==> src/rtl/pc_pkg.sv <==
// pc_pkg
// Shared definitions for the program-counter sequencer.
//   sel_e    : next-PC source chosen each cycle
//   sp_width : width of a stack pointer able to count 0..depth
package pc_pkg;

    typedef enum logic [2:0] {
        SEL_HOLD,
        SEL_INC,
        SEL_BR,
        SEL_JMP,
        SEL_CALL,
        SEL_RET
    } sel_e;

    // The pointer must represent both "empty" (0) and "full" (depth).
    function automatic int sp_width(input int depth);
        return (depth < 1) ? 1 : $clog2(depth + 1);
    endfunction

endpackage

==> src/rtl/pc_sequencer_ret_stack.sv <==
// ret_stack
// Return-address LIFO used by calls and returns.
// Parameters: WIDTH (entry width), DEPTH (number of entries, >= 1)
// Ports:
//   clk   in   clock, rising edge
//   rst   in   synchronous active-high reset (pointer only, contents kept)
//   push  in   write din on top (ignored when full)
//   pop   in   discard top entry (ignored when empty)
//   din   in   value to push
//   dout  out  current top entry (valid only when not empty)
//   full  out  registered, DEPTH entries held
//   empty out  registered, no entries held
module ret_stack
    import pc_pkg::*;
#(
    parameter int WIDTH = 16,
    parameter int DEPTH = 4
) (
    input  logic             clk,
    input  logic             rst,
    input  logic             push,
    input  logic             pop,
    input  logic [WIDTH-1:0] din,
    output logic [WIDTH-1:0] dout,
    output logic             full,
    output logic             empty
);

    localparam int SPW = sp_width(DEPTH);
    localparam int AW  = (DEPTH > 1) ? $clog2(DEPTH) : 1;
    localparam logic [SPW-1:0] DEPTH_SP = SPW'(DEPTH);
    localparam logic [SPW-1:0] ONE_SP   = SPW'(1);

    logic [WIDTH-1:0] mem [0:(2**AW)-1];
    logic [SPW-1:0]   sp;

    // The top entry sits one below the pointer; the value is meaningless
    // while empty, and callers only consult it when a pop is allowed.
    assign dout = mem[AW'(sp - ONE_SP)];

    // Pointer, storage and the registered full/empty flags move together so
    // the flags always describe the pointer value after the edge.
    always_ff @(posedge clk) begin
        if (rst) begin
            sp    <= '0;
            full  <= 1'b0;
            empty <= 1'b1;
        end else if (push && !full) begin
            mem[AW'(sp)] <= din;
            sp           <= sp + ONE_SP;
            empty        <= 1'b0;
            full         <= ((sp + ONE_SP) == DEPTH_SP);
        end else if (pop && !empty) begin
            sp    <= sp - ONE_SP;
            full  <= 1'b0;
            empty <= (sp == ONE_SP);
        end
    end

endmodule

==> src/rtl/pc_sequencer.sv <==
// pc_sequencer
// Program-counter register and next-PC selection for the fetch stage:
// sequential increment, PC-relative branch, absolute jump, call and return,
// with a return-address stack and a sticky fault flag.
// Parameters: WIDTH, STEP, RESET_VECTOR, STACK_DEPTH
// Ports:
//   clk         in   clock, rising edge
//   rst         in   synchronous active-high reset
//   stall       in   hold PC, stack and fault
//   br_taken    in   PC <= PC + br_offset
//   br_offset   in   two's-complement byte offset
//   jmp         in   PC <= jmp_addr
//   call        in   push PC+STEP, PC <= jmp_addr
//   ret         in   PC <= popped stack top
//   jmp_addr    in   jump/call target
//   pc          out  current PC (registered)
//   pc_next     out  PC + STEP (combinational link value)
//   stack_full  out  stack holds STACK_DEPTH entries
//   stack_empty out  stack holds no entries
//   fault       out  sticky overflow / underflow / call+ret conflict
module pc_sequencer
    import pc_pkg::*;
#(
    parameter int               WIDTH        = 16,
    parameter int               STEP         = 2,
    parameter logic [WIDTH-1:0] RESET_VECTOR = '0,
    parameter int               STACK_DEPTH  = 4
) (
    input  logic             clk,
    input  logic             rst,
    input  logic             stall,
    input  logic             br_taken,
    input  logic [WIDTH-1:0] br_offset,
    input  logic             jmp,
    input  logic             call,
    input  logic             ret,
    input  logic [WIDTH-1:0] jmp_addr,
    output logic [WIDTH-1:0] pc,
    output logic [WIDTH-1:0] pc_next,
    output logic             stack_full,
    output logic             stack_empty,
    output logic             fault
);

    sel_e             sel;
    logic             faultSet;
    logic [WIDTH-1:0] stackTop;
    logic             push;
    logic             pop;

    assign pc_next = pc + WIDTH'(STEP);
    assign push    = (sel == SEL_CALL);
    assign pop     = (sel == SEL_RET);

    // Next-PC source in priority order. Illegal requests (conflict,
    // overflow, underflow) fall back to holding the PC and raise a fault.
    always_comb begin
        sel      = SEL_INC;
        faultSet = 1'b0;
        if (stall) begin
            sel = SEL_HOLD;
        end else if (call && ret) begin
            sel      = SEL_HOLD;
            faultSet = 1'b1;
        end else if (ret) begin
            if (stack_empty) begin
                sel      = SEL_HOLD;
                faultSet = 1'b1;
            end else begin
                sel = SEL_RET;
            end
        end else if (call) begin
            if (stack_full) begin
                sel      = SEL_HOLD;
                faultSet = 1'b1;
            end else begin
                sel = SEL_CALL;
            end
        end else if (jmp) begin
            sel = SEL_JMP;
        end else if (br_taken) begin
            sel = SEL_BR;
        end
    end

    // PC register and sticky fault; only reset clears the fault.
    always_ff @(posedge clk) begin
        if (rst) begin
            pc    <= RESET_VECTOR;
            fault <= 1'b0;
        end else begin
            fault <= fault | faultSet;
            case (sel)
                SEL_INC:  pc <= pc_next;
                SEL_BR:   pc <= pc + br_offset;
                SEL_JMP:  pc <= jmp_addr;
                SEL_CALL: pc <= jmp_addr;
                SEL_RET:  pc <= stackTop;
                default:  pc <= pc;
            endcase
        end
    end

    ret_stack #(
        .WIDTH (WIDTH),
        .DEPTH (STACK_DEPTH)
    ) u_stack (
        .clk   (clk),
        .rst   (rst),
        .push  (push),
        .pop   (pop),
        .din   (pc_next),
        .dout  (stackTop),
        .full  (stack_full),
        .empty (stack_empty)
    );

endmodule

==> config.mk <==
export PLATFORM = ihp-sg13g2
export DESIGN_NAME = pc_sequencer
export DESIGN_NICKNAME = d
export VERILOG_FILES = /design/src/rtl/pc_pkg.sv /design/src/rtl/pc_sequencer_ret_stack.sv /design/src/rtl/pc_sequencer.sv
export SDC_FILE = /design/constraint.sdc
export NUM_CORES = 1
export LEC_CHECK = 0
export BUFFER_PORTS_ARGS = -buffer_cell sg13g2_buf_4
export CAP_MARGIN = 30
export CORE_MARGIN = 35
export CORE_UTILIZATION = 59
export DETAILED_ROUTE_END_ITERATION = 16
export HOLD_SLACK_MARGIN = 0.12
export PLACE_DENSITY = 0.83
export SYNTH_ARGS = -nofsm -noshare
export SYNTH_HDL_FRONTEND = slang
export SYNTH_SLANG_ARGS = --single-unit
==> constraint.sdc <==
create_clock -name clk -period 2.5 [get_ports clk]
set_input_delay 0.5 -clock clk [delete_from_list [all_inputs] [get_ports clk]]
set_output_delay 0.5 -clock clk [all_outputs]
set_load 0.02 [all_outputs]
==> results of run 1 <==
-- path summary, 6_finish.rpt --
check | startpoint | end | cells past startpoint
setup / recovery | pc[4]$_SDFFE_PP0P_ | pc_next[14] | 8
hold / removal | u_stack.mem[1][5]$_DFFE_PP_ | u_stack.mem[1][5]$_DFFE_PP_ | 2
setup reg to reg | pc[4]$_SDFFE_PP0P_ | pc[10]$_SDFFE_PP0P_ | 9
hold reg to reg | u_stack.mem[1][5]$_DFFE_PP_ | u_stack.mem[1][5]$_DFFE_PP_ | 2
-- tightest hold or removal path: stages (launching register included) --
cell	delay (ns)
dfrbpq_1	0.18
nand2_1	0.03
o21ai_1	0.04
-- flip-flops by register name, indices dropped and copies added, names as in the netlist --
name,flops
fault,1
pc,16
u_stack.empty,1
u_stack.full,1
u_stack.mem,64
u_stack.sp,3
-- cell usage after synthesis, types with 6 or more instances --
| master | count | area [um^2] |
|---|---|---|
| o21ai_1 | 101 | 916 |
| inv_1 | 33 | 180 |
| buf_1 | 41 | 298 |
| xor2_1 | 8 | 116 |
| buf_4 | 6 | 87.1 |
| and2_1 | 11 | 99.8 |
| nand4_1 | 8 | 87.1 |
| or2_1 | 6 | 54.4 |
| a21oi_1 | 24 | 218 |
| nand2b_1 | 9 | 81.6 |
| xnor2_1 | 29 | 421 |
| nand2_1 | 80 | 581 |
| mux4_1 | 16 | 610 |
| a221oi_1 | 17 | 247 |
| nand3_1 | 12 | 109 |
| dfrbpq_1 | 86 | 4210 |
| nor3_1 | 12 | 109 |
| a22oi_1 | 13 | 141 |
| nor2_1 | 39 | 283 |
-- cell type report --
class	instances	area share
multi-input cells	419	0.395
flip-flops and latches	86	0.366
inverters	34	0.0166
clock inverters	10	0.00473
tie cells	86	0.0542
repair buffers	131	0.130
clock buffers	17	0.0341
-- placed cells by master, fill, tap and decap left out, drive strengths merged, types with 7 or more instances in the layout --
cell,synthesis,routed
a22oi,13,13
a221oi,17,17
a21oi,24,24
nor2,39,39
mux2,7,7
and2,12,12
nand4,8,8
nor3,13,13
inv,34,44
or2,7,7
dfrbpq,86,86
nand2b,9,9
mux4,16,16
o21ai,101,101
buf,52,148
xor2,8,8
nand2,80,80
tiehi,1,86
xnor2,29,29
nand3,12,12
-- report_power, final --
group | total, mW | internal, mW | switching (mW)
logic | 0.386 | 0.180 | 0.206
registers | 2.03 | 1.98 | 0.0438
clock network | 0.870 | 0.495 | 0.375
total | 3.28 | 2.66 | 0.625
-- cells by family (layout without fill, tap and decap cells) --
kind of cell           Yosys count  in the layout
flip-flops                      86             86
buffers and inverters           86            192
AO/OA/AOI/OAI                  159            159
XOR/XNOR                        37             37
AND/OR/NAND/NOR                200            200
other                            1             86
multiplexers                    23             23
-- layer usage --
metal	up-vias	GRT usage	routed length, um
Metal5	-	0	19
Metal2	2257	0.173	10700
Metal1	2429	-	-
Metal4	2	0.00420	1220
Metal3	199	0.117	9460
-- timing repair --
item                       4_1_cts  5_1_grt
setup buffers                    2        4
pin swaps                        1        3
gates resized for setup          0        1
setup endpoints to repair        2        5
==> impl_metrics.toml, run 1 <==
[status]
status = "complete, but fails checks"
violations = "max-fanout violations"

[floorplan]
die_h_um = 197
die_area_um2 = 38700
rows = 32
nWellTaps = 0
initial_core_util = 0.621
coreArea_um2 = 15300
die_w_um = 197
io_pins = 74

[yosys]
synth_top_flop_cell = "dfrbpq_1"
synthXorXnorAreaFrac = 0.0567
synth_comb_area_leader = "simple AND/OR/NAND/NOR gates"
yosys_warnings = 1
synthSimpleGateAreaFrac = 0.178
synth-compound-area-share = 0.166
synth.area.mux_share = 0.0785
avgSynthCellArea_um2 = 16.0
seq_area_frac_synth = 0.445
synth_seq_cells = 86
syn_area_um2 = 9480
synth_cell_types = 36
syn_inst = 592

[sta]
fmax_mhz = 424
drv_fanout = 1
max_slew.worst_pin.slew_ns = 0.414
relSlewSlack = 0.835
rsz0062_at_grt = "false"
finalMaxSlewViolations = 0
final-hold-violation-count = 0
fin_crit_ns = 2.36
skew_ns = 0.0128
tns_ns = 0
hold_ws_ns = 0.284
min_period_over_period = 0.944
setup-violations-final = 0
setup_slack_ns = 0.141

[final_layout]
final_area_um2 = 11500
n_fill_cell = 650
syn2layout_area_growth_pct = 21.4
fin_nets = 814
utilization = 0.754
register_area_um2 = 4210
multi_input_area_um2 = 4540
antenna_cells = 0
finalNonFillerCells = 783
drive_above_1_share = 0.132

[critical_path]
critPathMaxFanout = 7
rrSetupSlack_ns = 0.56
cp_top_family = "simple AND/OR/NAND/NOR gates"
worstSetupStartpointType = "flop"
worstSetupEndpointType = "primary output"
crit_slowest_cell = "dfrbpq_1"
crit_path_frequent_cell = "nand4_1"
crit_path_cell_trace = "and4_2 -> nand4_1 -> nor3_2 -> nand4_1 -> or2_1 -> xnor2_1 -> inv_1 -> buf_4"
critPathRequiredTime_ns = 2.00
arrival_ns = 1.86
critPathBufInv = 2
crit_type = "reg2out"
slowest_delay_ns = 0.26

[global_route]
grt_use_total = 0.0721
grt_pass1_vias = 4803
globalRouteOverflowTotal = 0
grt_pass1_wl_um = 32400
antenna_found_initial = 0
grt_max_degree = 17

[route]
wl_per_cell_um = 27.3
routed_wl_um = 21400
vias = 4887
dr.pass1.iters = 5
antenna_left = 0
drcViolationCount = 0
drt_iter0_markers = 312
viasPerCell = 6.24

[pwr]
ir_drop_v = 0.00357
power.leakage_nw = 314
cellPowerDensity_nw_per_um2 = 285
design_power_total_mw = 3.28

[cts]
cts_tree = "done"
cts_hold_buf = 0
clk_pin_slew_ns = 0.04
clock-root-buffer = "buf_4"
htree_levels = 4
clock_latency_ns = 0.34
numCtsBuffers = 17
cts-root-to-sink-buffers = 2
clock-sinks = 86

[placement]
dp_worst_setup_slack_ns = 0.281
dp_cells = 750
post-dp-hpwl_um = 17200
gp_congestion = 0.523
portBuffers = 73
placed_area_um2 = 11000

[min_path]
hold_class = "reg2reg"

[job]
drv_cap = 0
Power figures use the tool's default switching activity.
==> inputs of run 2 (changes only) <==
- CORE_ASPECT_RATIO: not set -> 0.7
- CORE_UTILIZATION: 59 -> 60
- CTS_BUF_LIST: not set -> sg13g2_buf_4 sg13g2_buf_8
- PLACE_DENSITY: 0.83 -> 0.84
==> run 2 against run 1 <==
  * The run still ends with max-fanout violations unresolved
  * Count of clock-buffer cells in the layout unchanged
  * Global-route usage up 0.24 points
  * Critical path depth up 1
  * Highest routed layer is now Metal4
  * Clock skew down 0.0063 ns
  * Register-to-register slack worse by 0.18 ns
  * Clock power about the same
  * Largest cell class unchanged
  * Cell count up 1.1%
  * Worst setup slack worse by 0.0027 ns
  * Wire length up 3.0%
==> impl_metrics.toml, run 2 (synthesis results as in run 1) <==
[global_route]
grt_pass1_vias = 4832
globalRouteOverflowTotal = 0
grt_use_total = 0.0745
antenna_found_initial = 0
grt_util_metal4 = 0.000222
grt_use_metal3 = 0.123
gr-usage-metal2 = 0.180
grt_pass1_wl_um = 33400
busiest_layer = "Metal2"
grt_max_degree = 17

[sta]
drv_fanout = 1
rsz0062_at_grt = "false"
hold_ws_ns = 0.283
fmax_mhz = 423
finalMaxSlewViolations = 0
setup_slack_ns = 0.138
final-hold-violation-count = 0
max_slew.worst_pin.slew_ns = 0.387
relSlewSlack = 0.846
skew_ns = 0.00650
setup-violations-final = 0
min_period_over_period = 0.945
fin_crit_ns = 2.36
tns_ns = 0

[critical_path]
critPathMaxFanout = 7
crit_type = "reg2out"
critPathRequiredTime_ns = 2.00
worstSetupStartpointType = "flop"
worstSetupEndpointType = "primary output"
arrival_ns = 1.86

[floorplan]
nWellTaps = 0
rows = 27
coreArea_um2 = 15300
die_w_um = 220
die_area_um2 = 38600
die_h_um = 175
initial_core_util = 0.620
io_pins = 74

[final_layout]
final_cell_mix = "101 x o21ai_1, 86 x dfrbpq_1, 86 x tiehi, 80 x nand2_1, 73 x buf_4"
register_area_um2 = 4210
drive_above_1_share = 0.126
final_common_cell = "o21ai_1"
antenna_cells = 0
n_fill_cell = 682
multi_input_area_um2 = 4540
regMostFlops = "u_stack.mem"
top_regs = "u_stack.mem x64, pc x16, u_stack.sp x3"
largest_register_ffs = 64
fin_nets = 823
syn2layout_area_growth_pct = 22.1
final_area_um2 = 11600

[min_path]
hold_class = "reg2reg"

[placement]
portBuffers = 73
placed_area_um2 = 11100
dp_worst_setup_slack_ns = 0.235
post-dp-hpwl_um = 17900
gp_congestion = 0.531

[job]
drv_cap = 0

[route]
dr.pass1.iters = 5
vias = 4876
routed_wl_um = 22000
antenna_left = 0
drt_iter0_markers = 297
viasPerCell = 6.16
drcViolationCount = 0
wl_per_cell_um = 27.8

[status]
violations = "max-fanout violations"
status = "complete, but fails checks"

[pwr]
design_power_total_mw = 3.29
ir_drop_v = 0.00545
power.leakage_nw = 304
cellPowerDensity_nw_per_um2 = 284

[cts]
clock-root-buffer = "buf_8"
cts-root-to-sink-buffers = 2
clock-sinks = 86
cts_hold_buf = 0
numCtsBuffers = 17
clock_latency_ns = 0.23
cts_tree = "done"
clk_pin_slew_ns = 0.03
postCtsResizedCells = 0
htree_levels = 4
## run 2: timing repair
action / CTS / global route
setup endpoints to repair: 1 / 4
pin swaps: 0 / 3
setup buffers: 1 / 5
## run 2: metal layers
layer   routed length, um  vias to the layer above
Metal1                  -                     2448
Metal2              11000                     2194
Metal3               9870                      234
Metal4               1130                        0
Metal5                  0                        -
## run 2: power breakdown
part	internal, mW	switching [mW]
Sequential	1.99	0.0437
Combinational	0.181	0.210
Clock	0.507	0.362
Total	2.67	0.616
## run 2: path summary, 6_finish.rpt
| path | startpoint | end | slack [ns] | depth (start not counted) |
|---|---|---|---|---|
| worst max register to register | pc[4]$_SDFFE_PP0P_ | pc[10]$_SDFFE_PP0P_ | 0.38 | 11 |
| worst min register to register | u_stack.mem[3][1]$_DFFE_PP_ | u_stack.mem[3][1]$_DFFE_PP_ | 0.28 | 2 |
| worst min-delay path | u_stack.mem[3][1]$_DFFE_PP_ | u_stack.mem[3][1]$_DFFE_PP_ | 0.28 | 2 |
| worst max-delay path | pc[4]$_SDFFE_PP0P_ | pc_next[15] | 0.14 | 9 |
## run 2: cell type report
| cell class | count | share of cell area |
|---|---|---|
| Sequential cell | 86 | 0.364 |
| Timing Repair Buffer | 140 | 0.134 |
| Multi-Input combinational cell | 419 | 0.392 |
| Clock inverter | 10 | 0.00470 |
| Tie cell | 86 | 0.0539 |
| Inverter | 34 | 0.0165 |
| Clock buffer | 17 | 0.0347 |
## run 2: metrics by stage
stage | util | cells
global placement | 0.724 | 759
finish | 0.757 | 792
floorplan | - | 677
global route | 0.757 | 792
CTS | 0.755 | 787
detailed placement | 0.724 | 759
## run 2: worst max-delay path, stage by stage, from the launching register on
cell and delay (ns):
dfrbpq_1 0.25, and4_1 0.27, nand4_1 0.14, buf_2 0.13, nor3_2 0.10, nand4_1 0.24, or3_1 0.21, xor2_1 0.12
inv_1 0.06, buf_4 0.10
